===== config.mk =====
export PLATFORM = asap7
export DESIGN_NAME = mult_op_scheduler
export DESIGN_NICKNAME = d
export VERILOG_FILES = /design/src/rtl/mult_op_scheduler.sv
export SDC_FILE = /design/constraint.sdc
export NUM_CORES = 1
export LEC_CHECK = 0
export CORE_UTILIZATION = 50
export CORNER = BC
export CTS_BUF_LIST = BUFx8_ASAP7_75t_R
export DETAILED_ROUTE_END_ITERATION = 8
export DONT_BUFFER_PORTS = 1
export GPL_ROUTABILITY_DRIVEN = 0
export PLACE_DENSITY = 0.68
export SLEW_MARGIN = 10
export SYNTH_ARGS = -nofsm -noshare
export SYNTH_HDL_FRONTEND = slang
export SYNTH_SLANG_ARGS = --single-unit

===== constraint.sdc =====
# times in ps, capacitances in fF
create_clock -name CLOCK -period 185 [get_ports CLOCK]
set_input_delay 37 -clock CLOCK [delete_from_list [all_inputs] [get_ports CLOCK]]
set_output_delay 37 -clock CLOCK [all_outputs]
set_load 5 [all_outputs]

===== src/rtl/mult_op_scheduler.sv =====
// mult_op_scheduler: operand FIFO plus launch/capture sequencer that feeds a
// sum-and-shift multiplier one operation at a time and returns its product
// on a valid/ready port. A WAIT timeout flags a multiplier that never answers.
module mult_op_scheduler #(
   parameter int size    = 8,
   parameter int DEPTH   = 4,
   parameter int TIMEOUT = 40
) (
   input  logic              CLOCK,
   input  logic              RESET,
   input  logic              IN_VALID,
   output logic              IN_READY,
   input  logic [size-1:0]   IN_A,
   input  logic [size-1:0]   IN_B,
   output logic              START,
   output logic [size-1:0]   A,
   output logic [size-1:0]   B,
   input  logic [2*size-1:0] S,
   input  logic              END_MULT,
   output logic              OUT_VALID,
   input  logic              OUT_READY,
   output logic [2*size-1:0] OUT_S,
   output logic              BUSY,
   output logic              ERR
);

   localparam int AW = $clog2(DEPTH);
   localparam int CW = $clog2(TIMEOUT + 1);

   typedef enum logic [1:0] {
      ST_IDLE,
      ST_LAUNCH,
      ST_WAIT
   } state_t;

   state_t r_state;
   state_t w_state_next;

   logic [2*size-1:0] r_mem [DEPTH];
   logic [AW-1:0]     r_wr_ptr;
   logic [AW-1:0]     r_rd_ptr;
   logic [AW:0]       r_count;
   logic [CW-1:0]     r_wait_cnt;
   logic              r_end_prev;
   logic              r_start;
   logic [size-1:0]   r_a;
   logic [size-1:0]   r_b;
   logic              r_out_valid;
   logic [2*size-1:0] r_out_s;
   logic              r_err;

   logic              w_push;
   logic              w_launch;
   logic              w_fifo_empty;
   logic              w_end_rise;
   logic              w_capture;
   logic              w_timeout;
   logic [2*size-1:0] w_head;

   // IN_READY and BUSY come only from registered state, never from inputs.
   assign w_fifo_empty = (r_count == '0);
   assign IN_READY     = (r_count != (AW+1)'(DEPTH));
   assign BUSY         = (r_state != ST_IDLE) | ~w_fifo_empty | r_out_valid;

   assign w_push     = IN_VALID & IN_READY;
   assign w_launch   = (r_state == ST_IDLE) & ~w_fifo_empty & ~r_out_valid;
   assign w_head     = r_mem[r_rd_ptr];
   // Only a fresh rise counts; a level left high from a previous op is ignored.
   assign w_end_rise = END_MULT & ~r_end_prev;
   assign w_capture  = (r_state == ST_WAIT) & w_end_rise;
   assign w_timeout  = (r_state == ST_WAIT) & ~w_end_rise &
                       (r_wait_cnt == CW'(TIMEOUT - 1));

   assign START     = r_start;
   assign A         = r_a;
   assign B         = r_b;
   assign OUT_VALID = r_out_valid;
   assign OUT_S     = r_out_s;
   assign ERR       = r_err;

   // Operand storage: no reset needed, occupancy is tracked by r_count.
   always_ff @(posedge CLOCK) begin
      if (w_push) begin
         r_mem[r_wr_ptr] <= {IN_A, IN_B};
      end
   end

   // FIFO pointers and occupancy; pop happens only on the launch transition.
   always_ff @(posedge CLOCK or negedge RESET) begin
      if (!RESET) begin
         r_wr_ptr <= '0;
         r_rd_ptr <= '0;
         r_count  <= '0;
      end else begin
         if (w_push) begin
            r_wr_ptr <= r_wr_ptr + AW'(1);
         end
         if (w_launch) begin
            r_rd_ptr <= r_rd_ptr + AW'(1);
         end
         case ({w_push, w_launch})
            2'b10:   r_count <= r_count + (AW+1)'(1);
            2'b01:   r_count <= r_count - (AW+1)'(1);
            default: r_count <= r_count;
         endcase
      end
   end

   // State register.
   always_ff @(posedge CLOCK or negedge RESET) begin
      if (!RESET) begin
         r_state <= ST_IDLE;
      end else begin
         r_state <= w_state_next;
      end
   end

   // Next-state decode: IDLE -> LAUNCH -> WAIT -> IDLE (capture or timeout).
   always_comb begin
      w_state_next = r_state;
      case (r_state)
         ST_IDLE:   if (w_launch) w_state_next = ST_LAUNCH;
         ST_LAUNCH: w_state_next = ST_WAIT;
         ST_WAIT:   if (w_capture || w_timeout) w_state_next = ST_IDLE;
         default:   w_state_next = ST_IDLE;
      endcase
   end

   // Launch pulse and operand hold: A/B stay put until the next launch.
   always_ff @(posedge CLOCK or negedge RESET) begin
      if (!RESET) begin
         r_start <= 1'b0;
         r_a     <= '0;
         r_b     <= '0;
      end else begin
         r_start <= w_launch;
         if (w_launch) begin
            r_a <= w_head[2*size-1:size];
            r_b <= w_head[size-1:0];
         end
      end
   end

   // WAIT cycle counter, cleared while in LAUNCH.
   always_ff @(posedge CLOCK or negedge RESET) begin
      if (!RESET) begin
         r_wait_cnt <= '0;
      end else if (r_state == ST_LAUNCH) begin
         r_wait_cnt <= '0;
      end else if (r_state == ST_WAIT) begin
         r_wait_cnt <= r_wait_cnt + CW'(1);
      end
   end

   // Previous END_MULT level for rise detection.
   always_ff @(posedge CLOCK or negedge RESET) begin
      if (!RESET) begin
         r_end_prev <= 1'b0;
      end else begin
         r_end_prev <= END_MULT;
      end
   end

   // Result register and sticky timeout flag.
   always_ff @(posedge CLOCK or negedge RESET) begin
      if (!RESET) begin
         r_out_valid <= 1'b0;
         r_out_s     <= '0;
         r_err       <= 1'b0;
      end else begin
         if (r_out_valid && OUT_READY) begin
            r_out_valid <= 1'b0;
         end else if (w_capture) begin
            r_out_valid <= 1'b1;
            r_out_s     <= S;
         end
         if (w_timeout) begin
            r_err <= 1'b1;
         end
      end
   end

endmodule

===== asap7_excerpts/config.mk =====
# Some lines of asap7/config.mk
# The design's config.mk overrides what is set with ?=.
export DONT_USE_CELLS          = *x1p*_ASAP7* *xp*_ASAP7*
export DONT_USE_CELLS          += SDF* ICG*
export PLACE_DENSITY ?= 0.60
export MIN_ROUTING_LAYER       ?= M2
export MIN_CLK_ROUTING_LAYER   ?= M4
export MAX_ROUTING_LAYER       ?= M7

===== asap7_excerpts/tech.lef =====
# Some lines of asap7/lef/asap7_tech_1x_201209.lef
LAYER M1
  TYPE ROUTING ;
  DIRECTION VERTICAL ;
  PITCH 0.036 ;
  WIDTH 0.018 ;
END M1
LAYER M2
  TYPE ROUTING ;
  DIRECTION HORIZONTAL ;
  WIDTH 0.018 ;
  PITCH 0.045 0.036 ;
END M2
LAYER M3
  TYPE ROUTING ;
  DIRECTION VERTICAL ;
  PITCH 0.036 ;
  WIDTH 0.018 ;
END M3
LAYER M4
  TYPE ROUTING ;
  DIRECTION HORIZONTAL ;
  PITCH 0.048 ;
  WIDTH 0.024 ;
END M4
LAYER M5
  TYPE ROUTING ;
  DIRECTION VERTICAL ;
  PITCH 0.048 ;
  WIDTH 0.024 ;
END M5
LAYER M6
  TYPE ROUTING ;
  DIRECTION HORIZONTAL ;
  PITCH 0.064 ;
  WIDTH 0.032 ;
END M6
LAYER M7
  TYPE ROUTING ;
  DIRECTION VERTICAL ;
  PITCH 0.064 ;
  WIDTH 0.032 ;
  TYPE ROUTING ;
  DIRECTION VERTICAL ;
END M7
# Some lines of asap7/lef/asap7sc7p5t_28_R_1x_220121a.lef
SITE asap7sc7p5t
  CLASS CORE ;
  SIZE 0.054 BY 0.270 ;
END asap7sc7p5t

===== asap7_excerpts/setRC.tcl =====
# Some lines of asap7/setRC.tcl
# kohm/um and fF/um, for estimates until the routed wires are extracted.
set_layer_rc -layer M2 -resistance 4.62311E-02 -capacitance 1.84542E-01
set_layer_rc -layer M3 -resistance 3.63251E-02 -capacitance 1.53955E-01
set_layer_rc -layer M4 -resistance 2.03083E-02 -capacitance 1.89434E-01
set_layer_rc -layer M5 -resistance 1.93005E-02 -capacitance 1.71593E-01
set_layer_rc -layer M6 -resistance 1.18619E-02 -capacitance 1.76146E-01
set_layer_rc -layer M7 -resistance 1.25311E-02 -capacitance 1.47030E-01
set_wire_rc -signal -resistance 3.23151E-02 -capacitance 1.73323E-01
set_wire_rc -clock -resistance 5.13971E-02 -capacitance 1.44549E-01

===== asap7_excerpts/cells.lib =====
/* Excerpt of the cell library that the flow read, with its values unchanged. Cells: for some kinds
   of gate, the type with the most total area after synthesis of run 1. Some cells of the worst
   setup path after layout of run 1 are included. Some of that path's arcs have their delay table,
   in full. Further tables are examples, with their first few index points only. All files have the
   units and conditions of the first. Everything else is left out. */
/* asap7/lib/NLDM/asap7sc7p5t_AO_RVT_FF_nldm_211120.lib.gz */
library (asap7sc7p5t_AO_RVT_FF_nldm_211120) {
  delay_model : table_lookup;
  capacitive_load_unit (1,ff);
  leakage_power_unit : "1pW";
  time_unit : "1ps";
  voltage_unit : "1V";
  input_threshold_pct_fall : 50;
  input_threshold_pct_rise : 50;
  nom_temperature : 0;
  nom_voltage : 0.77;
  output_threshold_pct_fall : 50;
  output_threshold_pct_rise : 50;
  slew_lower_threshold_pct_fall : 10;
  slew_lower_threshold_pct_rise : 10;
  slew_upper_threshold_pct_fall : 90;
  slew_upper_threshold_pct_rise : 90;
  operating_conditions (PVT_0P77V_0C) {
    process : 1;
    temperature : 0;
    voltage : 0.77;
  }
  power_lut_template (power_template_7x7_x1) {
    variable_1 : input_transition_time;
    variable_2 : total_output_net_capacitance;
  }
  cell (AO21x1_ASAP7_75t_R) {
    area : 0.08748;
    leakage_power () {
      value : 82.0151;
    }
    pin (Y) {
      direction : output;
      function : "(A1 * A2) + (B)";
      internal_power () {
        related_pin : "B";
        when : "(!A1 * !A2)";
        rise_power (power_template_7x7_x1) {
          index_1 ("5, 10");
          index_2 ("0.72, 1.44");
          values ( \
            "0.124563, 0.130423", \
            "0.118582, 0.123404" \
          );
        }
      }
    }
    pin (A1) {
      direction : input;
      capacitance : 0.620008;
      rise_capacitance : 0.620008;
      fall_capacitance : 0.611597;
    }
    pin (A2) {
      direction : input;
      capacitance : 0.634173;
      rise_capacitance : 0.634173;
      fall_capacitance : 0.634001;
    }
    pin (B) {
      direction : input;
      capacitance : 0.634463;
      rise_capacitance : 0.626818;
      fall_capacitance : 0.634463;
    }
  }
}
/* asap7/lib/NLDM/asap7sc7p5t_INVBUF_RVT_FF_nldm_220122.lib.gz */
library (asap7sc7p5t_INVBUF_RVT_FF_nldm_211120) {
  lu_table_template (delay_template_7x7_x1) {
    variable_1 : input_net_transition;
    variable_2 : total_output_net_capacitance;
  }
  cell (INVx1_ASAP7_75t_R) {
    area : 0.04374;
    leakage_power () {
      value : 32.6162;
    }
    pin (Y) {
      direction : output;
      function : "!A";
    }
    pin (A) {
      direction : input;
      capacitance : 0.683716;
      rise_capacitance : 0.683678;
      fall_capacitance : 0.683716;
    }
  }
  cell (INVx2_ASAP7_75t_R) {
    area : 0.05832;
    pin (Y) {
      direction : output;
      function : "!A";
      timing () {
        related_pin : "A";
        timing_sense : negative_unate;
        timing_type : combinational;
        cell_fall (delay_template_7x7_x1) {
          index_1 ("5, 10, 20, 40, 80, 160, 320");
          index_2 ("1.44, 2.88, 5.76, 11.52, 23.04, 46.08, 92.16");
          values ( \
            "4.47426, 6.20442, 9.5891, 16.3103, 29.6125, 56.3383, 109.688", \
            "5.5889, 7.70026, 11.1566, 17.8942, 31.1912, 57.9566, 111.218", \
            "7.02784, 9.84565, 14.151, 21.0103, 34.3626, 60.9401, 114.352", \
            "8.81972, 12.6278, 18.3764, 26.9845, 40.8532, 67.3162, 120.692", \
            "10.8972, 15.9492, 23.5895, 35.3561, 52.8341, 80.2448, 133.61", \
            "13.0908, 19.7824, 30.0078, 45.5245, 69.041, 104.484, 160.105", \
            "14.6247, 23.7224, 37.5652, 58.4144, 90.0868, 136.842, 207.862" \
          );
        }
      }
    }
    pin (A) {
      direction : input;
      capacitance : 1.32045;
      rise_capacitance : 1.31949;
      fall_capacitance : 1.32045;
    }
  }
}
/* asap7/lib/NLDM/asap7sc7p5t_SIMPLE_RVT_FF_nldm_211120.lib.gz */
library (asap7sc7p5t_SIMPLE_RVT_FF_nldm_250407) {
  lu_table_template (delay_template_7x7) {
    variable_1 : input_net_transition;
    variable_2 : total_output_net_capacitance;
  }
  cell (AND3x2_ASAP7_75t_R) {
    area : 0.10206;
    pin (Y) {
      direction : output;
      function : "(A * B * C)";
      timing () {
        related_pin : "B";
        timing_sense : positive_unate;
        timing_type : combinational;
        cell_rise (delay_template_7x7) {
          index_1 ("5, 10, 20, 40, 80, 160, 320");
          index_2 ("1.44, 2.88, 5.76, 11.52, 23.04, 46.08, 92.16");
          values ( \
            "20.4906, 23.4198, 28.2793, 36.7015, 52.3298, 82.8674, 143.717", \
            "21.4611, 24.3906, 29.2467, 37.6778, 53.3062, 83.8467, 144.698", \
            "23.4622, 26.3911, 31.2366, 39.6655, 55.2989, 85.8438, 146.693", \
            "26.777, 29.763, 34.7034, 43.2075, 58.8996, 89.448, 150.303", \
            "31.6612, 34.7174, 39.7207, 48.2856, 64.1209, 94.7624, 155.596", \
            "38.5383, 41.7518, 46.8922, 55.5478, 71.4005, 102.075, 163.157", \
            "47.9841, 51.5355, 57.0358, 66.0082, 81.9538, 112.668, 173.651" \
          );
        }
      }
    }
    pin (A) {
      direction : input;
      capacitance : 0.654126;
      rise_capacitance : 0.653265;
      fall_capacitance : 0.654126;
    }
    pin (B) {
      direction : input;
      capacitance : 0.612335;
      rise_capacitance : 0.612335;
      fall_capacitance : 0.60135;
    }
    pin (C) {
      direction : input;
      capacitance : 0.645518;
      rise_capacitance : 0.645518;
      fall_capacitance : 0.633676;
    }
  }
}
/* asap7/lib/NLDM/asap7sc7p5t_SEQ_RVT_FF_nldm_220123.lib */
library (asap7sc7p5t_SEQ_RVT_FF_nldm_220123) {
  lu_table_template (delay_template_7x7) {
    variable_1 : input_net_transition;
    variable_2 : total_output_net_capacitance;
  }
  power_lut_template (passive_power_template_7x1) {
    variable_1 : input_transition_time;
  }
  cell (DFFASRHQNx1_ASAP7_75t_R) {
    area : 0.37908;
    leakage_power () {
      value : 190.671;
    }
    pin (QN) {
      direction : output;
      function : "IQN";
      timing () {
        related_pin : "CLK";
        timing_sense : non_unate;
        timing_type : rising_edge;
        cell_rise (delay_template_7x7) {
          index_1 ("5, 10, 20, 40, 80, 160, 320");
          index_2 ("0.72, 1.44, 2.88, 5.76, 11.52, 23.04, 46.08");
          values ( \
            "36.9439, 40.4758, 46.3054, 55.9834, 72.4464, 103.23, 163.707", \
            "38.459, 42.001, 47.8334, 57.5094, 74.0094, 104.727, 165.441", \
            "41.1668, 44.7092, 50.5411, 60.2201, 76.7139, 107.432, 168.159", \
            "45.1073, 48.6359, 54.4694, 64.1477, 80.6348, 111.372, 172.001", \
            "50.24, 53.786, 59.6159, 69.2883, 85.7843, 116.456, 177.253", \
            "56.9003, 60.432, 66.263, 75.9417, 92.3965, 123.158, 183.723", \
            "64.9872, 68.507, 74.3301, 83.9773, 100.474, 131.281, 191.669" \
          );
        }
      }
    }
    pin (CLK) {
      direction : input;
      capacitance : 0.503152;
      rise_capacitance : 0.503152;
      fall_capacitance : 0.502958;
      internal_power () {
        when : "(!D * !RESETN * !SETN * !QN)";
        rise_power (passive_power_template_7x1) {
          index_1 ("5, 10, 20");
          values ( \
            "0.3345, 0.32966, 0.324972" \
          );
        }
      }
    }
    pin (D) {
      direction : input;
      capacitance : 0.623429;
      rise_capacitance : 0.623429;
      fall_capacitance : 0.620511;
    }
    pin (RESETN) {
      direction : input;
      capacitance : 0.802909;
      rise_capacitance : 0.802909;
      fall_capacitance : 0.800303;
    }
    pin (SETN) {
      direction : input;
      capacitance : 1.16446;
      rise_capacitance : 1.16211;
      fall_capacitance : 1.16446;
    }
    ff (IQN,IQNN) {
      clear : "!SETN";
      clocked_on : "CLK";
      next_state : "!D";
      preset : "!RESETN";
    }
  }
}

**Use of the excerpt's cells after synthesis of run 1**

Cells by type:

| library cell | count | area of all instances (um^2) |
|---|---|---|
| DFFASRHQNx1 | 51 | 19.333 |
| AO21x1 | 74 | 6.474 |
| INVx1 | 105 | 4.593 |
| AND3x2 | 1 | 0.102 |
| other types (30) | 348 | 48.056 |
| all cells | 579 | 78.557 |

**Slew, load and delay along the final worst setup path of run 1**

Extracted parasitics: loads include the wires, and delays are computed at the effective capacitance, not at the whole load.

- Path type: register to output
- Clock arrival at the launching flip-flop: 45.4 ps

Arcs:

| library cell | pins | transitions | input wire delay (ps) | input slew (ps) | fanout | output load (fF) | cell delay (ps) | arrival at the output (ps) |
|---|---|---|---|---|---|---|---|---|
| DFFASRHQNx1 | CLK -> QN | rise -> rise | 0.0 | 10.5 | 3 | 3.74 | 50.7 | 96.1 |
| AND3x2 | B -> Y | rise -> rise | 0.4 | 33.3 | 2 | 2.45 | 27.7 | 124.2 |
| INVx2 | A -> Y | rise -> fall | 0.2 | 13.8 | 2 | 1.92 | 6.8 | 131.3 |
| NOR2x1 | B -> Y | fall -> rise | 0.2 | 8.5 | 1 | 1.55 | 9.2 | 140.7 |
| INVx2 | A -> Y | rise -> fall | 0.2 | 14.3 | 1 | 5.45 | 11.5 | 152.3 |

- Data arrival time: 153.2 ps
- Data required time: 148.0 ps
- Path slack: -5.2 ps

==> results of run 1 <==
[per-stage QoR]
step / cell area (µm²) / util, % / hold slack [ps] / setup slack [ps] / power [W]
after floorplan: 80.7 / - / 20.1 / 8.52 / 0.00433
after global placement: 82.3 / 53.1 / 21.3 / 10.3 / 0.00448
after detailed placement: 82.3 / 53.1 / 21.3 / 6.36 / 0.00451
after CTS: 89.7 / 57.9 / 0.0165 / -7.44 / 0.00541
after global routing: 91.0 / 58.7 / 0.484 / -12.2 / 0.00562
final: 91.0 / 58.7 / 2.80 / -5.22 / 0.00544
[cells by family (layout without fill, tap and decap cells)]
logic type | count (synthesis) | in the layout
other | 1 | 51
buffers and inverters | 143 | 219
AOI/OAI and AO/OA | 169 | 169
xor gates and xnor gates | 7 | 7
DFF | 115 | 115
and+or+nand+nor | 144 | 145
[area by class of cell]
class,count,area (µm²)
clock buffer,18,3.15
clock inverter,14,0.919
fill,822,64.0
inverter,107,4.87
multi-input combinational,321,31.8
sequential,115,38.0
tap,92,2.68
tie,51,2.23
timing repair buffer,80,7.26
[power by group]
group | internal, W | switching [W]
registers | 0.00171 | 0.000296
clock network | 0.000466 | 0.000383
logic | 0.00123 | 0.00136
total | 0.00340 | 0.00204
[worst min-delay path by stage]
stage / start / endpoint / slack [ps] / cells after the start
after floorplan: RESET / A[0]$_DFFE_PN0P_ / 20 / 0
after global routing: IN_B[5] / r_mem[2][5]$_DFFE_PP_ / 0.5 / 2
after global placement: RESET / r_wait_cnt[5]$_DFFE_PN0P_ / 21 / 0
after detailed placement: RESET / r_wait_cnt[5]$_DFFE_PN0P_ / 21 / 0
after CTS: IN_B[4] / r_mem[1][4]$_DFFE_PP_ / 0.02 / 2
final: IN_B[5] / r_mem[2][5]$_DFFE_PP_ / 3 / 2
[worst max-delay path: cells and delay by family (launching register included)]
| family | cells | cell delay [ps] |
|---|---|---|
| flip-flops | 1 | 51 |
| buffers and inverters | 2 | 18 |
| AND/OR/NAND/NOR | 2 | 37 |
[routing by layer]
layer	vias to the layer above	global-route usage, %	routed length [µm]	part of all wire [%]
M1	2064	-	-	-
M2	2897	20.6	590	38
M3	310	18.1	751	49
M4	47	3.17	162	10
M5	0	2.70	40	2.6
M6	0	0	0	0
M7	-	0	0	0
[repair_timing]
action,4_1_cts,5_1_grt
pin swaps,2,7
resized for setup,5,10
endpoints found under the setup margin,2,64
setup buffers,4,5
hold buffers,42,2
cloned,0,3
hold endpoints to repair,123,3
[state kept, by name, summed over array words and instances (netlist names), 3 cells and up]
signal / count
A: 8
OUT_S: 16
r_mem: 64
B: 8
r_count: 3
r_wait_cnt: 6
[cells in the mapped netlist, types with 2 or more instances]
| cell | number |
|---|---|
| OR4x1 | 4 |
| BUFx3 | 8 |
| AO32x1 | 3 |
| OR2x2 | 3 |
| DFFASRHQNx1 | 51 |
| DFFHQNx1 | 64 |
| OAI21x1 | 4 |
| BUFx4f | 4 |
| AO21x1 | 74 |
| OA21x2 | 19 |
| XNOR2x2 | 4 |
| AND4x1 | 2 |
| INVx1 | 105 |
| BUFx2 | 14 |
| BUFx6f | 6 |
| AOI21x1 | 18 |
| OR3x1 | 21 |
| NOR2x1 | 33 |
| XNOR2x1 | 3 |
| AO21x2 | 11 |
| OA211x2 | 39 |
| BUFx12f | 4 |
| AND3x1 | 36 |
| NAND2x1 | 35 |
| AND2x2 | 2 |
| NAND2x2 | 4 |
==> flow_summary.json, run 1 <==
{
  "netlist_instances": 579,
  "path_cells": "AND3x2, INVx2, NOR2x1, INVx2",
  "rsz0062_at_grt": "yes",
  "initial_core_util_pct": 50.7,
  "htreeDepth": 4,
  "path_common_cell": "INVx2",
  "end_kind": "output port",
  "synth-simple-area-share_pct": 16.9,
  "cpMaxStageDelayCell": "DFFASRHQNx1",
  "dr.pass1.iters": 4,
  "violations": "setup timing",
  "synth_area_leaders": "DFFASRHQNx1 (25%), DFFHQNx1 (24%), AO21x1 (8.2%)",
  "finalCritPeriodShare_pct": 103,
  "die_h_um": 14.5,
  "drc": 0,
  "layout_commonest_cell": "INVx1",
  "wl_um": 1550,
  "port_buffers": 0,
  "ios": 74,
  "cts_made_buffers": 17,
  "async_flop_share_pct": 44.3,
  "clock-sinks": 115,
  "path_clk_slew_ps": 11,
  "netlist.area_leader.share_pct": 24.6,
  "rows": 46,
  "regToRegEndpoint": "A[2]$_DFFE_PN0P_",
  "drive_gt1_share_pct": 28.0,
  "synth-warning-count": 1,
  "reg2reg_depth": 6,
  "area_growth_pct": 15.8,
  "setup_ws_ps": -5.22,
  "cts_tree": "done",
  "power.density_nw_per_um2": 59800,
  "crit_required_ps": 148,
  "place.detailed.hpwl_um": 1040,
  "clk_latency_ps": 46,
  "worstSetupPathType": "flop to output port",
  "grt_max_degree": 52,
  "max-vdd-ir-drop_mv": 12.5,
  "first_global_vias": 4882,
  "yosysSeqAreaShare_pct": 48.4,
  "grt_pass1_wl_um": 2430,
  "critPathArrivalTime_ps": 153,
  "timing.fmax_ghz": 5.26,
  "max_slew_margin_pct": 49.9,
  "wl_per_cell_um": 1.94,
  "syn_area_per_cell_um2": 0.136,
  "coreArea_um2": 155,
  "num-nets-final": 730,
  "drt_iter0_drc": 164,
  "cap_violations": 0,
  "synth_area_um2": 78.6,
  "critPathMaxStageDelay_ps": 51,
  "hold_viol": 0,
  "die_w_um": 14.5,
  "worst-path-max-fanout": 3,
  "ys_types": 34,
  "post-route-min-period_ps": 190,
  "postRouteAntennaNets": 0,
  "die-area_um2": 211,
  "clock_path_buffers": 2,
  "track_usage_pct": 9.11,
  "ff2ff_setup_slack_ps": -2,
  "most-common-layout-cells": "INVx1 (108), AO21x1 (74), DFFHQNx1 (64), DFFASRHQNx1 (51), TIEHIx1 (51)",
  "status": "finished, violations left",
  "skew_ps": 2.89,
  "final_cells": 798,
  "viasPerCell": 6.66,
  "synth_comb_area_leader": "compound AO/OA/AOI/OAI gates",
  "synth-compound-area-share_pct": 21.8,
  "startpoint_type": "flop",
  "drv_slew": 0,
  "r2r-start": "r_count[0]$_DFFE_PN0P_",
  "critPathLaunch": "r_count[0]$_DFFE_PN0P_",
  "synth_top_area_cell": "DFFASRHQNx1",
  "worst_slew_pin_slew_ps": 160,
  "hold_path.class": "input port to flop",
  "crit_end": "BUSY",
  "finalSetupViolations": 9,
  "tns_ps": -13.5,
  "ys_ff_latch": 115,
  "synth_ff_type": "DFFHQNx1",
  "synth-xor-area-share_pct": 1.48,
  "root_buffer": "BUFx8",
  "leakagePower_nw": 49.1,
  "n_antenna_cell": 0,
  "grt_overflow": 0,
  "dr_total_vias": 5318,
  "dpl.cell_count": 712,
  "synthAdderAreaFrac_pct": 0
}
Note: power is estimated with default switching activity, not from simulation.
==> inputs of run 2 (changes only) <==
==> constraint.sdc (replaced) <==
# times in ps, capacitances in fF
create_clock -name CLOCK -period 185 [get_ports CLOCK]
set_input_delay 37 -clock CLOCK [delete_from_list [all_inputs] [get_ports CLOCK]]
set_output_delay 37 -clock CLOCK [all_outputs]
set_load 10 [all_outputs]
==> run 2 against run 1 <==
  * The run still ends with setup timing unresolved
  * Utilization is 0.085 points higher
  * Setup slack got worse by 5.2 ps
  * Cell count rose by 0.38%
  * Wire length down 0.65%
  * Combinational power up 10%
  * Critical path type unchanged
  * Critical endpoint unchanged
  * Largest cell class unchanged
  * Largest power group unchanged
  * Highest routed layer unchanged
==> flow_summary.json, run 2 (synthesized netlist as in run 1, its figures left out) <==
{
  "port_buffers": 0,
  "final_util_pct": 58.8,
  "wl_per_cell_um": 1.92,
  "hp-start": "IN_A[6]",
  "path_clk_slew_ps": 12,
  "cts_tree": "done",
  "num-nets-final": 733,
  "drt_iter0_drc": 185,
  "dr_total_vias": 5291,
  "grt_overflow": 0,
  "post-route-min-period_ps": 195,
  "end_kind": "output port",
  "skew_ps": 2.92,
  "critPathMaxStageDelay_ps": 43,
  "wl_m3_um": 725,
  "startpoint_type": "flop",
  "max_slew_margin_pct": 47.2,
  "combPwrFrac_pct": 50.0,
  "place.detailed.hpwl_um": 1040,
  "crit_required_ps": 148,
  "swShare_pct": 40.5,
  "status": "finished, violations left",
  "n_antenna_cell": 0,
  "hold_depth": 2,
  "clock_path_buffers": 2,
  "timing.fmax_ghz": 5.12,
  "seq_power_share_pct": 35.2,
  "largest_register_ffs": 64,
  "final_cells": 801,
  "dr.pass1.iters": 4,
  "grt_max_degree": 52,
  "dpl_cell_area_um2": 82.2,
  "most-common-layout-cells": "INVx1 (105), AO21x1 (74), DFFHQNx1 (64), DFFASRHQNx1 (51), TIEHIx1 (51)",
  "violations": "setup timing",
  "power.density_nw_per_um2": 62600,
  "clk_latency_ps": 46,
  "wl_m4_um": 148,
  "track_usage_pct": 9.12,
  "seq_area_um2": 38.0,
  "layout_commonest_cell": "INVx1",
  "wl_um": 1540,
  "htreeDepth": 4,
  "setup_ws_ps": -10.4,
  "finish.instance_area_um2": 91.1,
  "cts_made_buffers": 17,
  "leakagePower_nw": 49.3,
  "min_to": "r_mem[1][14]$_DFFE_PP_",
  "worstSetupPathType": "flop to output port",
  "drive_gt1_share_pct": 28.8,
  "top_register": "r_mem",
  "rows": 46,
  "finalCritPeriodShare_pct": 106,
  "grt_pass1_wl_um": 2450,
  "root_buffer": "BUFx8",
  "worst-path-max-fanout": 4,
  "power_frac_clock_pct": 14.9,
  "die-area_um2": 211,
  "hold_viol": 0,
  "top_layer_used": "M5",
  "finalPower_w": 0.00570,
  "ios": 74,
  "drt-m2-wl_um": 601,
  "hold_path.class": "input port to flop",
  "viasPerCell": 6.61,
  "intPower_w": 0.00339,
  "netSwitchingPower_w": 0.00231,
  "die_h_um": 14.5,
  "place_ws_ps": 6.53,
  "coreArea_um2": 155,
  "ff2ff_setup_slack_ps": 0.4,
  "r2r-start": "OUT_VALID$_DFFE_PN0P_",
  "path_cells": "AND3x2, INVx2, NOR2x1, INVx1, BUFx6f",
  "clock-sinks": 115,
  "multiInputGateArea_um2": 31.9,
  "worst_slew_pin_slew_ps": 169,
  "first_global_vias": 4862,
  "drc": 0,
  "finalSetupViolations": 1,
  "cpMaxStageDelayCell": "DFFASRHQNx1",
  "dpl.cell_count": 713,
  "critPathArrivalTime_ps": 158,
  "nFillCells": 780,
  "die_w_um": 14.5,
  "regToRegEndpoint": "B[7]$_DFFE_PN0P_",
  "area_growth_pct": 15.9,
  "postRouteAntennaNets": 0,
  "crit_family": "flip-flops",
  "reg2reg_depth": 6,
  "rsz0062_at_grt": "yes",
  "max-vdd-ir-drop_mv": 12.5,
  "initial_core_util_pct": 50.7,
  "crit_buf_inv": 3,
  "drv_slew": 0,
  "cap_violations": 0
}
run 2: cell types whose count changed in the layout (fill, tap and decap cells not counted):
cell / previous run / this run
BUFx3: 20 / 27
AND2x2: 2 / 3
INVx5: 2 / 1
BUFx12f: 0 / 1
INVx1: 108 / 105
INVx3: 1 / 8
INVx4: 4 / 1
BUFx6f: 15 / 10
BUFx4f: 1 / 0
run 2: per-stage QoR:
step                hold slack (ps)  setup TNS, ps
floorplan                      20.1              0
global placement               21.2              0
detailed placement             21.2              0
CTS                         0.00622          -12.0
global route                  0.225          -45.6
finish                         2.16          -10.4
run 2: worst reg2reg max path: stages, from the launching register on:
cell         delay (ps)
DFFASRHQNx1          51
NAND3x2              23
BUFx3                17
OR2x4                27
BUFx6f               20
OR3x1                16
OA21x2               16
run 2: timing repair:
item / in CTS / in global routing
gates cloned: 0 / 3
setup buffers: 6 / 4
hold buffers: 37 / 7
setup endpoints to repair: 3 / 20
pin swaps: 5 / 3
resized for setup: 6 / 7
endpoints found under the hold margin: 118 / 8
run 2: cell type report:
cell class / instances / share of cell area [%]
sequential: 115 / 41.7
tie: 51 / 2.45
tap: 92 / 2.95
multi-input combinational: 322 / 35.1
clock inverter: 14 / 1.01
inverter: 107 / 5.36
timing repair buffer: 82 / 8.00
clock buffer: 18 / 3.46
run 2: metal layers:
| layer | vias up | global-route usage (%) |
|---|---|---|
| M2 | 2864 | 21.2 |
| M4 | 54 | 2.95 |
| M5 | 0 | 3.56 |
| M3 | 304 | 17.1 |
| M1 | 2069 | - |
| M7 | - | 0 |
| M6 | 0 | 0 |
run 2: worst max-delay path by stage:
stage	start	to	slack (ps)	depth (start not counted)
final	r_count[0]$_DFFE_PN0P_	BUSY	-10	5
after global routing	OUT_VALID$_DFFE_PN0P_	BUSY	-17	4
after detailed placement	r_count[0]$_DFFE_PN0P_	B[7]$_DFFE_PN0P_	7	5
after CTS	r_state[1]$_DFFE_PN0P_	BUSY	-12	5
after global placement	r_count[0]$_DFFE_PN0P_	B[7]$_DFFE_PN0P_	11	5
after floorplan	r_count[1]$_DFFE_PN0P_	r_mem[1][10]$_DFFE_PP_	9	6
run 2: power by group through the flow:
stage | registers [W] | clock network, W | logic (W)
after detailed placement | 0.00203 | 0 | 0.00272
after global placement | 0.00203 | 0 | 0.00271
after floorplan | 0.00200 | 0 | 0.00259
final | 0.00200 | 0.000847 | 0.00285
after global routing | 0.00203 | 0.000894 | 0.00296
after CTS | 0.00200 | 0.000856 | 0.00281
==> inputs of run 3 (changes only) <==
==> constraint.sdc (replaced) <==
# times in ps, capacitances in fF
create_clock -name CLOCK -period 185 [get_ports CLOCK]
set_input_delay 37 -clock CLOCK [delete_from_list [all_inputs] [get_ports CLOCK]]
set_output_delay 37 -clock CLOCK [all_outputs]
set_load 2 [all_outputs]
==> run 3 against run 2 <==
  * The flow still finishes with violations (setup timing)
  * Global-route usage decreased by 0.20 points
  * Worst hold slack improved by 2.0 ps
  * Maximum frequency increased by 4.7%
  * Clock-buffer cell count unchanged
  * Sequential share of layout area about the same
  * Largest cell class unchanged
  * Non-clock buffer count decreased by 4
  * Via count increased by 0.72%
  * Power decreased by 5.7%
  * Utilization about the same
==> flow_summary.json, run 3 (synthesized netlist as in run 1, its figures left out) <==
{
  "grt_max_degree": 52,
  "dr_total_vias": 5329,
  "drive_gt1_share_pct": 28.6,
  "finalCritPeriodShare_pct": 101,
  "crit_buf_inv": 2,
  "cts_made_buffers": 17,
  "intPower_w": 0.00345,
  "timing.fmax_ghz": 5.36,
  "place.detailed.hpwl_um": 1050,
  "coreArea_um2": 155,
  "num-nets-final": 728,
  "netSwitchingPower_w": 0.00193,
  "cpMaxStageDelayCell": "DFFASRHQNx1",
  "hold_ws_ps": 4.16,
  "violations": "setup timing",
  "largest_register_ffs": 64,
  "final_cells": 796,
  "worst_slew_pin_slew_ps": 175,
  "hold_viol": 0,
  "wl_per_cell_um": 1.91,
  "clock-sinks": 115,
  "final_util_pct": 58.8,
  "initial_core_util_pct": 50.7,
  "cap_violations": 0,
  "startpoint_type": "flop",
  "max-vdd-ir-drop_mv": 12.5,
  "hold_path.class": "input port to flop",
  "critPathArrivalTime_ps": 150,
  "ios": 74,
  "hold_depth": 2,
  "drc": 0,
  "dpl.cell_count": 715,
  "htreeDepth": 4,
  "seq_power_share_pct": 37.3,
  "wl_m4_um": 163,
  "most-common-layout-cells": "INVx1 (104), AO21x1 (74), DFFHQNx1 (64), DFFASRHQNx1 (51), TIEHIx1 (51)",
  "critPathMaxStageDelay_ps": 53,
  "grt_overflow": 0,
  "crit_family": "flip-flops",
  "layout_commonest_cell": "INVx1",
  "port_buffers": 0,
  "viasPerCell": 6.69,
  "reg2reg_depth": 7,
  "end_kind": "output port",
  "crit_required_ps": 148,
  "postRouteAntennaNets": 0,
  "cp_num_cells": 4,
  "skew_ps": 3.06,
  "combPwrFrac_pct": 46.2,
  "wl_m3_um": 721,
  "cts_tree": "done",
  "path_cells": "AND3x4, INVx4, NOR2x2, INVx2",
  "die_h_um": 14.5,
  "grt_pass1_wl_um": 2390,
  "max_slew_margin_pct": 45.2,
  "power_frac_clock_pct": 16.5,
  "dr.pass1.iters": 3,
  "path_clk_slew_ps": 11,
  "worst-path-max-fanout": 3,
  "first_global_vias": 4768,
  "area_growth_pct": 15.9,
  "nFillCells": 799,
  "rows": 46,
  "drt_iter0_drc": 103,
  "clock_path_buffers": 2,
  "swShare_pct": 35.8,
  "place_ws_ps": 5.70,
  "leakagePower_nw": 49.1,
  "n_antenna_cell": 0,
  "tns_ps": -1.66,
  "setup_ws_ps": -1.66,
  "root_buffer": "BUFx8",
  "drt-m2-wl_um": 593,
  "finalSetupViolations": 1,
  "die-area_um2": 211,
  "wl_um": 1520,
  "top_register": "r_mem",
  "rsz0062_at_grt": "yes",
  "post-route-min-period_ps": 187,
  "clk_latency_ps": 47,
  "power.density_nw_per_um2": 59000,
  "track_usage_pct": 8.92,
  "die_w_um": 14.5,
  "drv_slew": 0,
  "worstSetupPathType": "flop to output port",
  "status": "finished, violations left"
}
[run 3: final cells by class]
type	count	area (µm²)	share of cell area [%]
clock buffer	18	3.15	3.46
clock inverter	14	1.12	1.23
inverter	107	4.90	5.38
multi-input combinational	321	32.0	35.1
sequential	115	38.0	41.7
tap	92	2.68	2.95
tie	51	2.23	2.45
timing repair buffer	78	6.98	7.67
[run 3: worst register-to-register path, delay by kind of cell (launching register included)]
family	cells	stage delay, ps
flops	1	43
compound gates	2	29
buf+inv	4	71
simple gates	1	35
[run 3: worst paths after layout]
check	startpoint	to	slack [ps]
setup / recovery	r_count[1]$_DFFE_PN0P_	BUSY	-2
hold / removal	S[15]	OUT_S[15]$_DFFE_PN0P_	4
setup reg to reg	r_state[1]$_DFFE_PN0P_	OUT_S[14]$_DFFE_PN0P_	3
hold reg to reg	r_mem[1][2]$_DFFE_PP_	r_mem[1][2]$_DFFE_PP_	37
max in group asynchronous	RESET	OUT_S[5]$_DFFE_PN0P_	127
min in group asynchronous	RESET	r_wait_cnt[4]$_DFFE_PN0P_	18
[run 3: timing repair]
action / CTS / global route
gates resized for setup: 6 / 8
endpoints found under the hold margin: 130 / 1
cloned: 0 / 2
hold buffers: 38 / 1
pin swaps: 3 / 2
endpoints found under the setup margin: 2 / 27
setup buffers: 6 / 3
[run 3: metal layers]
metal  global-route usage, %  share of wire [%]
M2                      20.3                 39
M4                      3.08                 11
M3                      17.4                 47
M6                         0                  0
M5                      2.96                3.0
M7                         0                  0
[run 3: per-stage QoR]
step                      area, µm²  power (W)
after global placement         82.3    0.00432
after detailed placement       82.3    0.00435
final                          91.0    0.00537
after floorplan                80.7    0.00417
after CTS                      90.1    0.00531
after global routing           91.0    0.00555
[run 3: power groups by stage]
stage,Combinational [W],Clock [W],Sequential [W]
final,0.00248,0.000886,0.00201
after global routing,0.00259,0.000928,0.00203
after CTS,0.00241,0.000898,0.00201
after detailed placement,0.00232,0,0.00203
after global placement,0.00229,0,0.00202
after floorplan,0.00217,0,0.00200
